File: config.mk
export PLATFORM = asap7
export DESIGN_NAME = fifo_sample_reader
export DESIGN_NICKNAME = d
export VERILOG_FILES = /design/src/rtl/fifo_sample_reader.sv
export SDC_FILE = /design/constraint.sdc
export NUM_CORES = 1
export LEC_CHECK = 0
export BUFFER_PORTS_ARGS = -buffer_cell BUFx4_ASAP7_75t_R
export CAP_MARGIN = 20
export CORE_MARGIN = 2.5
export CORE_UTILIZATION = 62
export CORNER = BC
export DETAILED_ROUTE_END_ITERATION = 12
export GPL_ROUTABILITY_DRIVEN = 0
export PLACE_DENSITY = 0.94
export REMOVE_ABC_BUFFERS = 1
export SLEW_MARGIN = 20
export SYNTH_ARGS = -nofsm -noshare
export SYNTH_HDL_FRONTEND = slang
export SYNTH_SLANG_ARGS = --single-unit
File: constraint.sdc
# times in ps, capacitances in fF
create_clock -name clk -period 790 [get_ports clk]
set_input_delay 39.5 -clock clk [delete_from_list [all_inputs] [get_ports clk]]
set_output_delay 39.5 -clock clk [all_outputs]
set_load 2 [all_outputs]
File: src/rtl/fifo_sample_reader.sv
// Paced FIFO reader: pops one sample every P clocks and presents it as a held output.
// An empty FIFO at a pacing tick is counted as an underrun, and the last sample is kept.
module fifo_sample_reader #(
  parameter int DATA_WIDTH = 16,
  parameter int DIV_WIDTH  = 16
) (
  input  logic                  clk,
  input  logic                  rst,
  input  logic                  en_low_i,
  input  logic [DIV_WIDTH-1:0]  rate_i,
  input  logic                  empty_i,
  input  logic [DATA_WIDTH-1:0] data_i,
  output logic                  rd_en_o,
  output logic [DATA_WIDTH-1:0] sample_o,
  output logic                  sample_valid_o,
  input  logic                  clr_underrun_i,
  output logic                  underrun_o,
  output logic [7:0]            underrun_cnt_o
);

  typedef enum logic [1:0] {
    IDLE      = 2'd0,
    WAIT_TICK = 2'd1,
    READ      = 2'd2,
    CAPTURE   = 2'd3
  } state_t;

  localparam logic [DIV_WIDTH-1:0] MIN_PERIOD = DIV_WIDTH'(3);

  state_t                state_q, state_d;
  logic [DIV_WIDTH-1:0]  count_q, count_d;
  logic [DIV_WIDTH-1:0]  period_q, period_d;
  logic [DATA_WIDTH-1:0] sample_q, sample_d;
  logic                  valid_q, valid_d;
  logic                  underrun_q, underrun_d;
  logic [7:0]            ucnt_q, ucnt_d;
  logic                  tick;
  logic                  underrun_evt;

  assign tick = (state_q != IDLE) && (count_q == (period_q - DIV_WIDTH'(1)));

  always_comb begin
    state_d      = state_q;
    count_d      = count_q;
    period_d     = period_q;
    sample_d     = sample_q;
    valid_d      = 1'b0;
    underrun_d   = underrun_q;
    ucnt_d       = ucnt_q;
    underrun_evt = 1'b0;

    case (state_q)
      IDLE: begin
        if (!en_low_i) begin
          state_d  = WAIT_TICK;
          period_d = (rate_i < MIN_PERIOD) ? MIN_PERIOD : rate_i;
        end
      end
      WAIT_TICK: begin
        // Disabling wins over a coincident tick: no read is launched and no underrun is logged.
        if (en_low_i) begin
          state_d = IDLE;
        end else if (tick) begin
          if (empty_i) begin
            valid_d      = 1'b1;
            underrun_evt = 1'b1;
          end else begin
            state_d = READ;
          end
        end
      end
      READ: begin
        state_d = CAPTURE;
      end
      CAPTURE: begin
        sample_d = data_i;
        valid_d  = 1'b1;
        state_d  = en_low_i ? IDLE : WAIT_TICK;
      end
      default: begin
        state_d = IDLE;
      end
    endcase

    if ((state_q == IDLE) || (state_d == IDLE) || tick) begin
      count_d = '0;
    end else begin
      count_d = count_q + DIV_WIDTH'(1);
    end

    if (clr_underrun_i) begin
      underrun_d = 1'b0;
      ucnt_d     = 8'd0;
    end else if (underrun_evt) begin
      underrun_d = 1'b1;
      if (ucnt_q != 8'hFF) begin
        ucnt_d = ucnt_q + 8'd1;
      end
    end
  end

  always_ff @(posedge clk or negedge rst) begin
    if (!rst) begin
      state_q    <= IDLE;
      count_q    <= '0;
      period_q   <= MIN_PERIOD;
      sample_q   <= '0;
      valid_q    <= 1'b0;
      underrun_q <= 1'b0;
      ucnt_q     <= 8'd0;
    end else begin
      state_q    <= state_d;
      count_q    <= count_d;
      period_q   <= period_d;
      sample_q   <= sample_d;
      valid_q    <= valid_d;
      underrun_q <= underrun_d;
      ucnt_q     <= ucnt_d;
    end
  end

  assign rd_en_o        = (state_q == READ);
  assign sample_o       = sample_q;
  assign sample_valid_o = valid_q;
  assign underrun_o     = underrun_q;
  assign underrun_cnt_o = ucnt_q;

endmodule

Word-level counts from Yosys, hierarchy flattened
Cells that the tools add are included.
{"block": "word_totals", "out_inout_bits": 27, "reg_bits": 60, "n_memories": 0, "rom_bits": 0, "latchBits": 0, "ramBits": 0, "wordCells": 45}
{"block": "classes", "n_lt_le_gt_ge": 1, "multipliers": 0, "shifts": 0, "n_reduce_logical": 10, "addsub": 3, "div_mod_pow": 0, "n_bitwise": 1, "eq_ne": 5, "muxes": 18}
{"cell": "$mux W16", "n": 2}
{"cell": "$mux W8", "n": 3}
{"cell": "$add A16 B1 Y16 const B", "n": 1}
{"cell": "$eq A16 B16 Y1", "n": 1}
{"cell": "$lt A16 B2 Y1 const B", "n": 1}
{"cell": "$sub A16 B1 Y16 const B", "n": 1}
{"cell": "$add A8 B1 Y8 const B", "n": 1}
{"cell": "$mux W2", "n": 4}
{"cell": "$ne A8 B8 Y1 const B", "n": 1}
{"cell": "$pmux W2 S4", "n": 1}
{"cell": "$mux W1", "n": 7}
{"cell": "$reduce_bool A2 Y1", "n": 3}
{"cell": "$eq A2 B2 Y1 const B", "n": 2}
{"cell": "$logic_not A2 Y1", "n": 2}
{"cell": "$reduce_and A2 Y1", "n": 2}
{"cell": "$eq A2 B1 Y1 const B", "n": 1}
{"cell": "$logic_or A1 B1 Y1", "n": 2}
{"cell": "$pmux W1 S2", "n": 1}
{"cell": "$logic_and A1 B1 Y1", "n": 1}
{"cell": "$not A1 Y1", "n": 1}

Depth between registers and ports, before layout
Gate-level depths: netlist of run 1.
{"block": "logic_depth", "ltp_word": 10, "mapped_depth": 9, "ltp_nobuf": 7}

Worst setup path after synthesis of run 1
OpenSTA, ideal clock, no wires.
{"block": "synth_path", "kind": "reg2reg", "startpoint": "register count_q[1]", "endpoint": "register count_q[15]", "setup_slack_ps": 519.3, "setup_ps": 14.6, "synth_period_minus_slack_ps": 270.7, "arrival_time_ps": 256.1, "stages_incl_launch_ff": 8, "path_cell_list": "DFFASRHQNx1 > OR5x1 > OR5x1 > OR3x1 > OR4x1 > NOR2x1 > XNOR2x2 > AND2x2"}
{"block": "synth_between", "elab_chain_cells": 9, "word_cells_on_any_way": 10, "classes_between": "add/sub (1); eq/ne (1); mux (4); reduce/logical (4)"}
{"item": "start, declared", "line_no": "31", "source": "logic [DIV_WIDTH-1:0] count_q, count_d;"}
{"item": "start signal, assigned", "line_no": "113", "source": "count_q <= count_d;"}
{"item": "$eq A16 B16 Y1", "line_no": "40", "source": "assign tick = (state_q != IDLE) && (count_q == (period_q - DIV_WIDTH'(1)));"}
{"item": "$logic_and A1 B1 Y1", "line_no": "40"}
{"item": "$mux W2", "line_no": "63", "source": "end else if (tick) begin"}
{"item": "$mux W2", "line_no": "61", "source": "if (en_low_i) begin"}
{"item": "$pmux W2 S4", "line_no": "52", "source": "case (state_q)"}
{"item": "$logic_not A2 Y1", "line_no": "85", "source": "if ((state_q == IDLE) || (state_d == IDLE) || tick) begin"}
{"item": "$logic_or A1 B1 Y1 (2 in a row)", "line_no": "85"}
{"item": "$mux W16 (*)", "line_no": "85"}
{"item": "named net count_d[15]", "line_no": "31"}
Mark *: on every way through the listed nets, which the timed path passes. The rest lies on a longest branch.
A chain may end at the register's enable or synchronous reset.

Worst setup path after layout of run 1
Ends and elaborated chain as after synthesis.

==> results of run 1 <==
[flip-flops by register name, summed over array words and instances (netlist names)]
name	flops
count_q	16
period_q	16
sample_o	16
underrun_cnt_o	8
state_q	2
sample_valid_o	1
underrun_o	1
[cell type report]
type	instances	area share, %
Multi-Input combinational cell	227	39.1
Clock inverter	2	0.261
Tie cell	60	4.28
Tap cell	64	3.04
Sequential cell	60	37.1
Inverter	44	3.14
Timing Repair Buffer	64	10.6
Clock buffer	13	2.49
[report_power, final]
| part | leakage (nW) | switching (W) | total, W | internal (W) |
|---|---|---|---|---|
| Sequential | 6.25 | 0.00000706 | 0.0000825 | 0.0000755 |
| Clock | 1.34 | 0.0000419 | 0.0000895 | 0.0000476 |
| Combinational | 24.0 | 0.0000223 | 0.0000467 | 0.0000244 |
[critical path: cells and delay by family (launching register included)]
kind | cells | cell delay (ps)
DFF | 1 | 61
xor gates and xnor gates | 1 | 21
and+or+nand+nor | 6 | 191
[cells by family (layout without fill, tap and decap cells)]
logic type | after synthesis | after routing | synth area share, %
buffers and inverters | 53 | 123 | 5.42
other | 1 | 60 | 0.0884
xor gates and xnor gates | 22 | 22 | 7.13
DFF | 60 | 60 | 45.9
and+or+nand+nor | 135 | 135 | 26.5
AOI/OAI and AO/OA | 70 | 70 | 15.0
[synthesized netlist by cell type]
| library cell | instances | area (sq um) |
|---|---|---|
| AND2x2_ASAP7_75t_R | 26 | 2.27 |
| AND3x1_ASAP7_75t_R | 24 | 2.10 |
| AND4x1_ASAP7_75t_R | 5 | 0.510 |
| AND4x2_ASAP7_75t_R | 2 | 0.233 |
| AND5x1_ASAP7_75t_R | 2 | 0.233 |
| AND5x2_ASAP7_75t_R | 1 | 0.292 |
| AO21x1_ASAP7_75t_R | 40 | 3.50 |
| AO22x1_ASAP7_75t_R | 1 | 0.131 |
| AO31x2_ASAP7_75t_R | 2 | 0.467 |
| AOI211x1_ASAP7_75t_R | 1 | 0.175 |
| AOI21x1_ASAP7_75t_R | 7 | 0.816 |
| AOI22x1_ASAP7_75t_R | 1 | 0.146 |
| BUFx2_ASAP7_75t_R | 6 | 0.437 |
| BUFx3_ASAP7_75t_R | 2 | 0.175 |
| BUFx6f_ASAP7_75t_R | 1 | 0.146 |
| DFFASRHQNx1_ASAP7_75t_R | 60 | 22.7 |
| INVx1_ASAP7_75t_R | 44 | 1.92 |
| NAND2x1_ASAP7_75t_R | 12 | 1.05 |
| NAND3x1_ASAP7_75t_R | 2 | 0.321 |
| NOR2x1_ASAP7_75t_R | 20 | 1.75 |
| NOR2x2_ASAP7_75t_R | 1 | 0.146 |
| NOR3x1_ASAP7_75t_R | 4 | 0.642 |
| OA211x2_ASAP7_75t_R | 4 | 0.467 |
| OA21x2_ASAP7_75t_R | 6 | 0.612 |
| OA22x2_ASAP7_75t_R | 2 | 0.292 |
| OA31x2_ASAP7_75t_R | 1 | 0.219 |
| OAI21x1_ASAP7_75t_R | 5 | 0.583 |
| OR2x2_ASAP7_75t_R | 5 | 0.437 |
| OR3x1_ASAP7_75t_R | 13 | 1.14 |
| OR3x2_ASAP7_75t_R | 1 | 0.102 |
| OR4x1_ASAP7_75t_R | 8 | 0.816 |
| OR4x2_ASAP7_75t_R | 1 | 0.117 |
| OR5x1_ASAP7_75t_R | 8 | 0.933 |
| TIEHIx1_ASAP7_75t_R | 1 | 0.0437 |
| XNOR2x2_ASAP7_75t_R | 11 | 1.76 |
| XOR2x2_ASAP7_75t_R | 11 | 1.76 |
[metal layers]
metal / vias up / GRT usage [%]
M1: 1352 / -
M2: 1912 / 15.2
M3: 228 / 11.6
M4: 21 / 2.60
M5: 0 / 1.74
M6: 0 / 0
M7: - / 0
[path summary, 6_finish.rpt]
check / startpoint / endpoint / slack (ps) / cells past startpoint
min in group clk: rate_i[3] / period_q[3]$_DFFE_PN0P_ / 11 / 2
worst min register to register: underrun_o$_DFFE_PN0P_ / underrun_o$_DFFE_PN0P_ / 40 / 1
worst min-delay path: rst / sample_o[13]$_DFFE_PN0P_ / 7 / 1
worst max register to register: count_q[1]$_DFF_PN0_ / count_q[15]$_DFF_PN0_ / 501 / 7
worst max-delay path: count_q[1]$_DFF_PN0_ / count_q[15]$_DFF_PN0_ / 501 / 7
max in group asynchronous: rst / period_q[0]$_DFFE_PN1P_ / 727 / 1
[repair_timing]
action,4_1_cts,5_1_grt
endpoints found under the hold margin,0,1
setup buffers,0,0
hold buffers,0,1
[stage by stage]
| step | worst slack (ps) | std cells | power [W] | cell area, sq um | hold slack (ps) |
|---|---|---|---|---|---|
| CTS | 502 | 533 | 0.000219 | 61.3 | 3.06 |
| global placement | 511 | 518 | 0.000130 | 59.6 | 39.4 |
| floorplan | 519 | 391 | 0.000118 | 51.3 | 13.7 |
| finish | 501 | 534 | 0.000219 | 61.4 | 7.42 |
| detailed placement | 507 | 518 | 0.000131 | 59.6 | 40.0 |
| global route | 495 | 534 | 0.000226 | 61.4 | 6.09 |
==> impl_metrics.env, run 1 <==
export IMPL_status="completed"
export IMPL_grt_pass1_wl_mm=1.64
export IMPL_detailedRoute_firstPassIterationCount=3
export IMPL_layout_cells_most_common_list="BUFx4_ASAP7_75t_R (63), DFFASRHQNx1_ASAP7_75t_R (60), TIEHIx1_ASAP7_75t_R (60), INVx1_ASAP7_75t_R (44), AO21x1_ASAP7_75t_R (40)"
export IMPL_seq_area_frac_synth_pct=45.9
export IMPL_mappedNetlistArea_sq_um=49.5
export IMPL_p_leak_nw=31.6
export IMPL_post_drt_wl_per_cell_microns=1.88
export IMPL_critPathKind="flip-flop to flip-flop"
export IMPL_number_of_global_route_vias_before_repair=3293
export IMPL_power_per_cell_area_mw_per_mm2=3560
export IMPL_timing_max_slew_rel_slack_pct=38.9
export IMPL_full_die_area_sq_um=194
export IMPL_die_w_microns=13.9
export IMPL_unrepaired_setup_endpoints_after_global_routing="no"
export IMPL_initial_core_utilization_pct=64.7
export IMPL_n_fill_cell=353
export IMPL_clock_sink_count=60
export IMPL_finalCoreUtilization_pct=80.2
export IMPL_die_h_microns=13.9
export IMPL_nNetsFinal=503
export IMPL_drc=0
export IMPL_tritoncts_clock_tree="built"
export IMPL_routed_via_density=6.58
export IMPL_final_hold_violation_count=0
export IMPL_areaGrowthSynthToFinish_pct=24.0
export IMPL_cts_root_buf="BUFx2_ASAP7_75t_R"
export IMPL_timing_max_cap_violations=0
export IMPL_global_route_overflow_total=0
export IMPL_buffer_ports_inserted=63
export IMPL_layout_cells_most_common="BUFx4_ASAP7_75t_R"
export IMPL_worstPathRequired_ps=822
export IMPL_critPathArrivalTime_ps=321
export IMPL_number_of_cells_produced_by_synthesis=341
export IMPL_setup_viol_count_final=0
export IMPL_m3RoutedLength_microns=456
export IMPL_final_setup_skew_ps=3.34
export IMPL_final_max_slew_violation_count=0
export IMPL_top_signal_layer_used="M5"
export IMPL_fin_setup_tns_ps=0
export IMPL_cts_resized=0
export IMPL_crit_path_launch_type="flip-flop"
export IMPL_post_synth_cell_area_avg_sq_um=0.145
export IMPL_drt_antenna_violating_nets=0
export IMPL_drt_m2_wl_microns=408
export IMPL_ctsLongestPathBuffers=2
export IMPL_max_freq_mhz=3460
export IMPL_critical_path_max_fanout=6
export IMPL_cts_htree_levels=3
export IMPL_critical_path_cell_chain="OR5x1 -> OR5x1 -> OR3x1 -> OR4x1 -> NOR2x1 -> XNOR2x2 -> AND2x2"
export IMPL_placement_rows=32
export IMPL_timing_critical_path_slowest_cell_delay_ps=61
export IMPL_drt_initial_drc_count=121
export IMPL_worst_pin_slew_ps=196
export IMPL_grt_max_degree=61
export IMPL_routed_via_count=3513
export IMPL_register_area_sq_um=22.7
export IMPL_irDropWorstVdd_v=0.00101
export IMPL_n_antenna_cell=0
export IMPL_final_min_clock_period_ps=289
export IMPL_synthesis_yosys_warnings=1
export IMPL_cp_slowest_cell="DFFASRHQNx1_ASAP7_75t_R"
export IMPL_multi_input_comb_area_sq_um=24.0
export IMPL_final_min_period_over_clock_period_pct=36.6
export IMPL_grtUsageTotal_pct=6.37
export IMPL_timing_hold_worst_class="input pin to async pin"
export IMPL_cts_clk_slew_worst_paths_ps=23
export IMPL_routed_wl_m4_microns=118
export IMPL_worst_setup_path_end_kind="flip-flop"
export IMPL_fp_coreArea_sq_um=76.5
export IMPL_total_of_flip_flops_plus_latches_after_synthesis=60
export IMPL_dpl_hpwl_microns=789
export IMPL_cts_buffers_inserted=9
export IMPL_critPathMostFrequentCell="OR5x1_ASAP7_75t_R"
export IMPL_top_level_i_o_count=64
export IMPL_final_wirelength_mm=1.01
export IMPL_post_route_cells_drive_above_1_share_pct=32.6
export IMPL_post_synth_num_cell_types=36
export IMPL_worstSkewPairLatency_ps=45
(Power assumes the default switching activity.)
==> run 2, diff against run 1 <==
--- a/config.mk
+++ b/config.mk
@@ -8,11 +8,11 @@
 export BUFFER_PORTS_ARGS = -buffer_cell BUFx4_ASAP7_75t_R
 export CAP_MARGIN = 20
 export CORE_MARGIN = 2.5
-export CORE_UTILIZATION = 62
+export CORE_UTILIZATION = 52
 export CORNER = BC
 export DETAILED_ROUTE_END_ITERATION = 12
 export GPL_ROUTABILITY_DRIVEN = 0
-export PLACE_DENSITY = 0.94
+export PLACE_DENSITY = 0.85
 export REMOVE_ABC_BUFFERS = 1
 export SLEW_MARGIN = 20
 export SYNTH_ARGS = -nofsm -noshare
==> constraint.sdc (replaced) <==
# times in ps, capacitances in fF
create_clock -name clk -period 262 [get_ports clk]
set_input_delay 13.1 -clock clk [delete_from_list [all_inputs] [get_ports clk]]
set_output_delay 13.1 -clock clk [all_outputs]
set_load 2 [all_outputs]
==> run 2 against run 1 <==
  * Sequential share of layout area decreased by 3.2 points
  * Global-route usage down 0.19 points
  * Worst setup slack got worse by 500 ps
  * Maximum frequency rose by 12%
  * Register-to-register slack lost 500 ps
  * Cell count rose by 15%
  * Clock skew up 0.53 ps
  * Critical path depth rose by 1
  * Cell area grew 9.6%
  * Die area grew 12%
  * Critical endpoint is now underrun_cnt_o[3]$_DFFE_PN0P_
==> impl_metrics.env, run 2 (same netlist as run 1, synthesis figures left out) <==
export IMPL_worst_pin_slew_ps=101
export IMPL_global_route_overflow_total=0
export IMPL_critPathArrivalTime_ps=292
export IMPL_worstSkewPairLatency_ps=46
export IMPL_power_per_cell_area_mw_per_mm2=10000
export IMPL_drc=0
export IMPL_timing_max_cap_violations=0
export IMPL_die_h_microns=14.8
export IMPL_m3RoutedLength_microns=547
export IMPL_number_of_global_route_vias_before_repair=3613
export IMPL_irDropWorstVdd_v=0.00431
export IMPL_cts_htree_levels=3
export IMPL_fin_setup_tns_ps=0
export IMPL_holdPathEnd="underrun_o$_DFFE_PN0P_"
export IMPL_cts_clk_slew_worst_paths_ps=24
export IMPL_finalCoreUtilization_pct=73.6
export IMPL_worst_setup_path_end_kind="flip-flop"
export IMPL_final_setup_skew_ps=3.87
export IMPL_placed_inst_area_sq_um=61.3
export IMPL_timing_critical_path_slowest_cell_delay_ps=49
export IMPL_routed_wl_m4_microns=143
export IMPL_setup_viol_count_final=0
export IMPL_post_route_cells_drive_above_1_share_pct=41.7
export IMPL_tritoncts_clock_tree="built"
export IMPL_post_route_cell_area_sq_um=67.3
export IMPL_max_freq_mhz=3870
export IMPL_final_min_clock_period_ps=258
export IMPL_final_min_period_over_clock_period_pct=98.6
export IMPL_final_wirelength_mm=1.15
export IMPL_cts_root_buf="BUFx2_ASAP7_75t_R"
export IMPL_drt_initial_drc_count=80
export IMPL_clock_sink_count=60
export IMPL_areaGrowthSynthToFinish_pct=35.9
export IMPL_crit_reg2reg_capture="underrun_cnt_o[3]$_DFFE_PN0P_"
export IMPL_worst_r2r_startpoint="period_q[2]$_DFFE_PN0P_"
export IMPL_hold_path_depth=4
export IMPL_top_level_i_o_count=64
export IMPL_status="completed"
export IMPL_drt_antenna_violating_nets=0
export IMPL_cts_buffers_inserted=9
export IMPL_n_antenna_cell=0
export IMPL_buffer_ports_inserted=63
export IMPL_dpl_hpwl_microns=807
export IMPL_worstPathRequired_ps=295
export IMPL_cp_slowest_cell="DFFASRHQNx1_ASAP7_75t_R"
export IMPL_die_w_microns=14.8
export IMPL_critical_path_cell_chain="AND4x2 -> BUFx3 -> AND3x1 -> XNOR2x2 -> INVx1 -> AND5x2 -> AO31x2 -> OA211x2"
export IMPL_hold_path_startpoint="clr_underrun_i"
export IMPL_timing_max_slew_rel_slack_pct=68.5
export IMPL_final_hold_violation_count=0
export IMPL_initial_core_utilization_pct=54.2
export IMPL_grt_pass1_wl_mm=1.75
export IMPL_post_drt_wl_per_cell_microns=1.86
export IMPL_reg2reg_depth=8
export IMPL_timing_hold_worst_class="input pin to flip-flop"
export IMPL_routed_via_density=6.39
export IMPL_nNetsFinal=578
export IMPL_full_die_area_sq_um=218
export IMPL_ctsLongestPathBuffers=2
export IMPL_critPathKind="flip-flop to flip-flop"
export IMPL_routed_via_count=3927
export IMPL_critical_path_max_fanout=9
export IMPL_grt_max_degree=54
export IMPL_top_signal_layer_used="M5"
export IMPL_p_leak_nw=35.9
export IMPL_fp_coreArea_sq_um=91.3
export IMPL_detailedRoute_firstPassIterationCount=3
export IMPL_crit_path_launch_type="flip-flop"
export IMPL_placement_rows=35
export IMPL_grtUsageTotal_pct=6.19
export IMPL_layout_cells_most_common="BUFx4_ASAP7_75t_R"
export IMPL_final_max_slew_violation_count=0
export IMPL_layout_cells_most_common_list="BUFx4_ASAP7_75t_R (63), BUFx2_ASAP7_75t_R (61), DFFASRHQNx1_ASAP7_75t_R (60), TIEHIx1_ASAP7_75t_R (60), INVx1_ASAP7_75t_R (44)"
export IMPL_drt_m2_wl_microns=425
export IMPL_regToRegSetupSlack_ps=4
-- run 2: changes by cell type in the layout (fill, tap and decap cells not counted) --
cell	before	now
BUFx2_ASAP7_75t_R	10	61
INVx3_ASAP7_75t_R	1	3
NOR2x2_ASAP7_75t_R	1	2
INVx4_ASAP7_75t_R	1	0
BUFx12_ASAP7_75t_R	3	2
AND4x1_ASAP7_75t_R	5	6
BUFx3_ASAP7_75t_R	0	22
-- run 2: how the worst max path moves through the flow --
stage / slack, ps / startpoint / cells past startpoint / to
2_1_floorplan: -9 / count_q[1]$_DFF_PN0_ / 7 / count_q[15]$_DFF_PN0_
3_3_place_gp: 6 / period_q[2]$_DFFE_PN0P_ / 8 / count_q[1]$_DFF_PN0_
3_5_place_dp: 2 / period_q[2]$_DFFE_PN0P_ / 8 / count_q[1]$_DFF_PN0_
4_1_cts: 0.7 / period_q[0]$_DFFE_PN1P_ / 8 / count_q[14]$_DFF_PN0_
5_1_grt: -1 / period_q[1]$_DFFE_PN1P_ / 8 / underrun_cnt_o[3]$_DFFE_PN0P_
6_report: 4 / period_q[2]$_DFFE_PN0P_ / 8 / underrun_cnt_o[3]$_DFFE_PN0P_
-- run 2: report_power, final --
group          total [W]  switching, W  leakage [nW]  internal (W)
registers       0.000243     0.0000158          6.25      0.000227
clock network   0.000248      0.000128          1.15      0.000120
logic           0.000183     0.0000837          28.5     0.0000989
-- run 2: area by class of cell --
type	instances	area [sq um]
multi-input combinational	229	24.3
fill	419	24.1
sequential	60	22.7
timing repair buffer	137	12.1
tie	60	2.62
tap	70	2.04
inverter	44	1.92
clock buffer	12	1.30
clock inverter	3	0.219
-- run 2: what timing repair did --
| action | 4_1_cts | 5_1_grt |
|---|---|---|
| cloned | 0 | 2 |
| setup endpoints to repair | 5 | 22 |
| resized for setup | 0 | 1 |
| setup buffers | 2 | 3 |
| pin swaps | 2 | 6 |
| hold buffers | 52 | 0 |
| endpoints found under the hold margin | 95 | 0 |
-- run 2: worst max-delay path, delay by kind of cell, from the launching register on --
kind / cells / cell delay, ps
simple gates: 3 / 100
flops: 1 / 49
compound gates: 2 / 41
xor+xnor: 1 / 28
buf+inv: 2 / 25
-- run 2: stage by stage --
stage               std cells  hold slack, ps  total power (W)  setup slack (ps)
finish                    615            1.17         0.000674              3.79
floorplan                 391           -12.7         0.000357             -8.73
detailed placement        541            27.0         0.000407              2.48
global route              615           0.186         0.000693             -1.22
CTS                       610           0.690         0.000668             0.664
global placement          541            26.7         0.000405              5.68
-- run 2: routing by layer --
layer | track usage [%] | vias up
M1 | - | 1506
M2 | 13.8 | 2132
M3 | 12.3 | 260
M4 | 2.32 | 29
M5 | 1.65 | 0
M6 | 0 | 0
M7 | 0 | -
==> run 3, diff against run 2 <==
--- a/config.mk
+++ b/config.mk
@@ -7,13 +7,13 @@
 export LEC_CHECK = 0
 export BUFFER_PORTS_ARGS = -buffer_cell BUFx4_ASAP7_75t_R
 export CAP_MARGIN = 20
+export CORE_ASPECT_RATIO = 0.7
 export CORE_MARGIN = 2.5
 export CORE_UTILIZATION = 52
 export CORNER = BC
 export DETAILED_ROUTE_END_ITERATION = 12
 export GPL_ROUTABILITY_DRIVEN = 0
 export PLACE_DENSITY = 0.85
-export REMOVE_ABC_BUFFERS = 1
 export SLEW_MARGIN = 20
 export SYNTH_ARGS = -nofsm -noshare
 export SYNTH_HDL_FRONTEND = slang
==> run 3 against run 2 <==
  * The run now ends with setup timing unresolved
  * Via count grew 1.9%
  * Global-route usage grew 0.34 points
  * Cell area shrank 0.69%
  * Routed wire length grew 4.6%
  * Clock power grew 5%
  * Worst hold slack gained 1.7 ps
  * Flip-flop and latch count is the same
  * Register-to-register slack lost 5 ps
  * Non-clock buffer count shrank 4
==> impl_metrics.env, run 3 (same netlist as run 1, synthesis figures left out) <==
export IMPL_setup_viol_count_final=1
export IMPL_placement_rows=29
export IMPL_die_h_microns=13.2
export IMPL_irDropWorstVdd_v=0.00325
export IMPL_initial_core_utilization_pct=54.5
export IMPL_drt_initial_drc_count=85
export IMPL_use_m3_pct=12.9
export IMPL_final_setup_skew_ps=2.75
export IMPL_layout_cells_most_common_list="BUFx4_ASAP7_75t_R (72), DFFASRHQNx1_ASAP7_75t_R (60), TIEHIx1_ASAP7_75t_R (60), BUFx2_ASAP7_75t_R (56), INVx1_ASAP7_75t_R (44)"
export IMPL_final_min_period_over_clock_period_pct=101
export IMPL_hold_path_startpoint="empty_i"
export IMPL_post_route_cells_drive_above_1_share_pct=41.6
export IMPL_tritoncts_clock_tree="built"
export IMPL_top_level_i_o_count=64
export IMPL_drc=0
export IMPL_final_max_slew_violation_count=0
export IMPL_detailedRoute_firstPassIterationCount=3
export IMPL_crit_path_launch_type="flip-flop"
export IMPL_cts_root_buf="BUFx4_ASAP7_75t_R"
export IMPL_cts_clk_slew_worst_paths_ps=15
export IMPL_non_filler_instance_count_after_layout=599
export IMPL_clock_sink_count=60
export IMPL_number_of_global_route_vias_before_repair=3696
export IMPL_nNetsFinal=574
export IMPL_worst_slack_ps=-1.57
export IMPL_post_route_cell_area_sq_um=66.8
export IMPL_power_clock_fraction_pct=37.8
export IMPL_switchingPower_w=0.000221
export IMPL_place_ws_ps=3.48
export IMPL_timing_critical_path_slowest_cell_delay_ps=54
export IMPL_full_die_area_sq_um=219
export IMPL_grtUsageTotal_pct=6.53
export IMPL_timing_hold_worst_class="input pin to flip-flop"
export IMPL_power_per_cell_area_mw_per_mm2=10300
export IMPL_grt_pass1_wl_mm=1.86
export IMPL_regToRegSetupSlack_ps=-2
export IMPL_power_switching_share_pct=32.1
export IMPL_cp_num_buf_inv=0
export IMPL_fin_setup_tns_ps=-1.57
export IMPL_fp_coreArea_sq_um=90.9
export IMPL_placed_cells=529
export IMPL_final_wirelength_mm=1.20
export IMPL_pwr_share_comb_pct=26.6
export IMPL_power_sequential_fraction_pct=35.7
export IMPL_cp_slowest_cell="DFFASRHQNx1_ASAP7_75t_R"
export IMPL_status="complete, but fails checks"
export IMPL_routed_via_count=4002
export IMPL_critPathKind="flip-flop to flip-flop"
export IMPL_buffer_ports_inserted=63
export IMPL_routed_via_density=6.68
export IMPL_areaGrowthSynthToFinish_pct=35.0
export IMPL_critical_path_max_fanout=9
export IMPL_timing_max_slew_rel_slack_pct=65.5
export IMPL_crit_reg2reg_capture="underrun_cnt_o[3]$_DFFE_PN0P_"
export IMPL_grtUsagem2_pct=13.7
export IMPL_unrepaired_setup_endpoints_after_global_routing="yes"
export IMPL_global_route_overflow_total=0
export IMPL_drt_antenna_violating_nets=0
export IMPL_grt_max_degree=57
export IMPL_reg2reg_depth=7
export IMPL_worstSkewPairLatency_ps=46
export IMPL_critical_path_cell_chain="AND4x2 -> AND5x1 -> AO21x1 -> AO22x1 -> AND5x2 -> AO31x2 -> OA211x2"
export IMPL_placed_inst_area_sq_um=61.1
export IMPL_worst_pin_slew_ps=110
export IMPL_die_w_microns=16.7
export IMPL_final_hold_violation_count=0
export IMPL_critPathTopFamily="simple AND/OR/NAND/NOR gates"
export IMPL_holdPathEnd="state_q[1]$_DFF_PN0_"
export IMPL_global_route_usage_m4_pct=2.45
export IMPL_worst_r2r_startpoint="period_q[5]$_DFFE_PN0P_"
export IMPL_worst_setup_path_end_kind="flip-flop"
export IMPL_violations_in_the_final_reports="setup timing"
export IMPL_p_leak_nw=35.8
export IMPL_ctsLongestPathBuffers=2
export IMPL_final_min_clock_period_ps=264
export IMPL_dpl_hpwl_microns=872
export IMPL_max_freq_mhz=3790
export IMPL_post_drt_wl_per_cell_microns=2.00
export IMPL_cts_htree_levels=3
export IMPL_global_route_peak_usage_layer="M2"
export IMPL_whs_ps=2.87
export IMPL_critPathArrivalTime_ps=296
export IMPL_hold_path_depth=4
export IMPL_worstPathRequired_ps=294
export IMPL_n_antenna_cell=0
export IMPL_cts_buffers_inserted=9
export IMPL_layout_cells_most_common="BUFx4_ASAP7_75t_R"
export IMPL_timing_max_cap_violations=0
export IMPL_p_int_w=0.000468
run 3: worst min-delay path: stages:
cell,delay (ps)
BUFx4_ASAP7_75t_R,15
INVx1_ASAP7_75t_R,7
AND4x1_ASAP7_75t_R,12
AO21x1_ASAP7_75t_R,14
run 3: what timing repair did:
item	in CTS	in global routing
setup buffers	0	0
hold endpoints to repair	95	1
setup endpoints to repair	0	19
gates resized for setup	0	2
hold buffers	52	1
run 3: layout make-up:
cell class	count	area, sq um
clock buffers	14	1.55
clock inverters	1	0.0729
fillers	449	24.1
inverters	44	1.92
multi-input cells	229	24.3
flip-flops and latches	60	22.7
well taps	58	1.69
tie cells	60	2.62
repair buffers	133	11.9
run 3: worst max-delay path by stage:
| stage | from | endpoint | slack, ps | cells past startpoint |
|---|---|---|---|---|
| after floorplan | count_q[1]$_DFF_PN0_ | count_q[15]$_DFF_PN0_ | 1 | 7 |
| after global placement | period_q[5]$_DFFE_PN0P_ | count_q[1]$_DFF_PN0_ | 7 | 7 |
| after detailed placement | period_q[5]$_DFFE_PN0P_ | count_q[5]$_DFF_PN0_ | 3 | 7 |
| after CTS | period_q[5]$_DFFE_PN0P_ | count_q[1]$_DFF_PN0_ | 1 | 7 |
| after global routing | period_q[5]$_DFFE_PN0P_ | underrun_cnt_o[3]$_DFFE_PN0P_ | -5 | 7 |
| final | period_q[5]$_DFFE_PN0P_ | underrun_cnt_o[3]$_DFFE_PN0P_ | -2 | 7 |
run 3: metal layers:
metal	part of all wire (%)	wire length, microns
M5	5.6	67
M7	0	0
M4	9.7	116
M3	49	588
M6	0	0
M2	36	427
run 3: metrics by stage:
| step | power [W] | utilization [%] |
|---|---|---|
| after floorplan | 0.000360 | - |
| after global placement | 0.000409 | 67.2 |
| after detailed placement | 0.000411 | 67.2 |
| after CTS | 0.000684 | 73.1 |
| after global routing | 0.000709 | 73.5 |
| final | 0.000689 | 73.5 |
run 3: power by group through the flow:
| stage | sequential, W | combinational, W | clock [W] |
|---|---|---|---|
| after floorplan | 0.000251 | 0.000109 | 0 |
| after global placement | 0.000249 | 0.000160 | 0 |
| after detailed placement | 0.000249 | 0.000162 | 0 |
| after CTS | 0.000244 | 0.000179 | 0.000261 |
| after global routing | 0.000246 | 0.000190 | 0.000272 |
| final | 0.000246 | 0.000183 | 0.000260 |
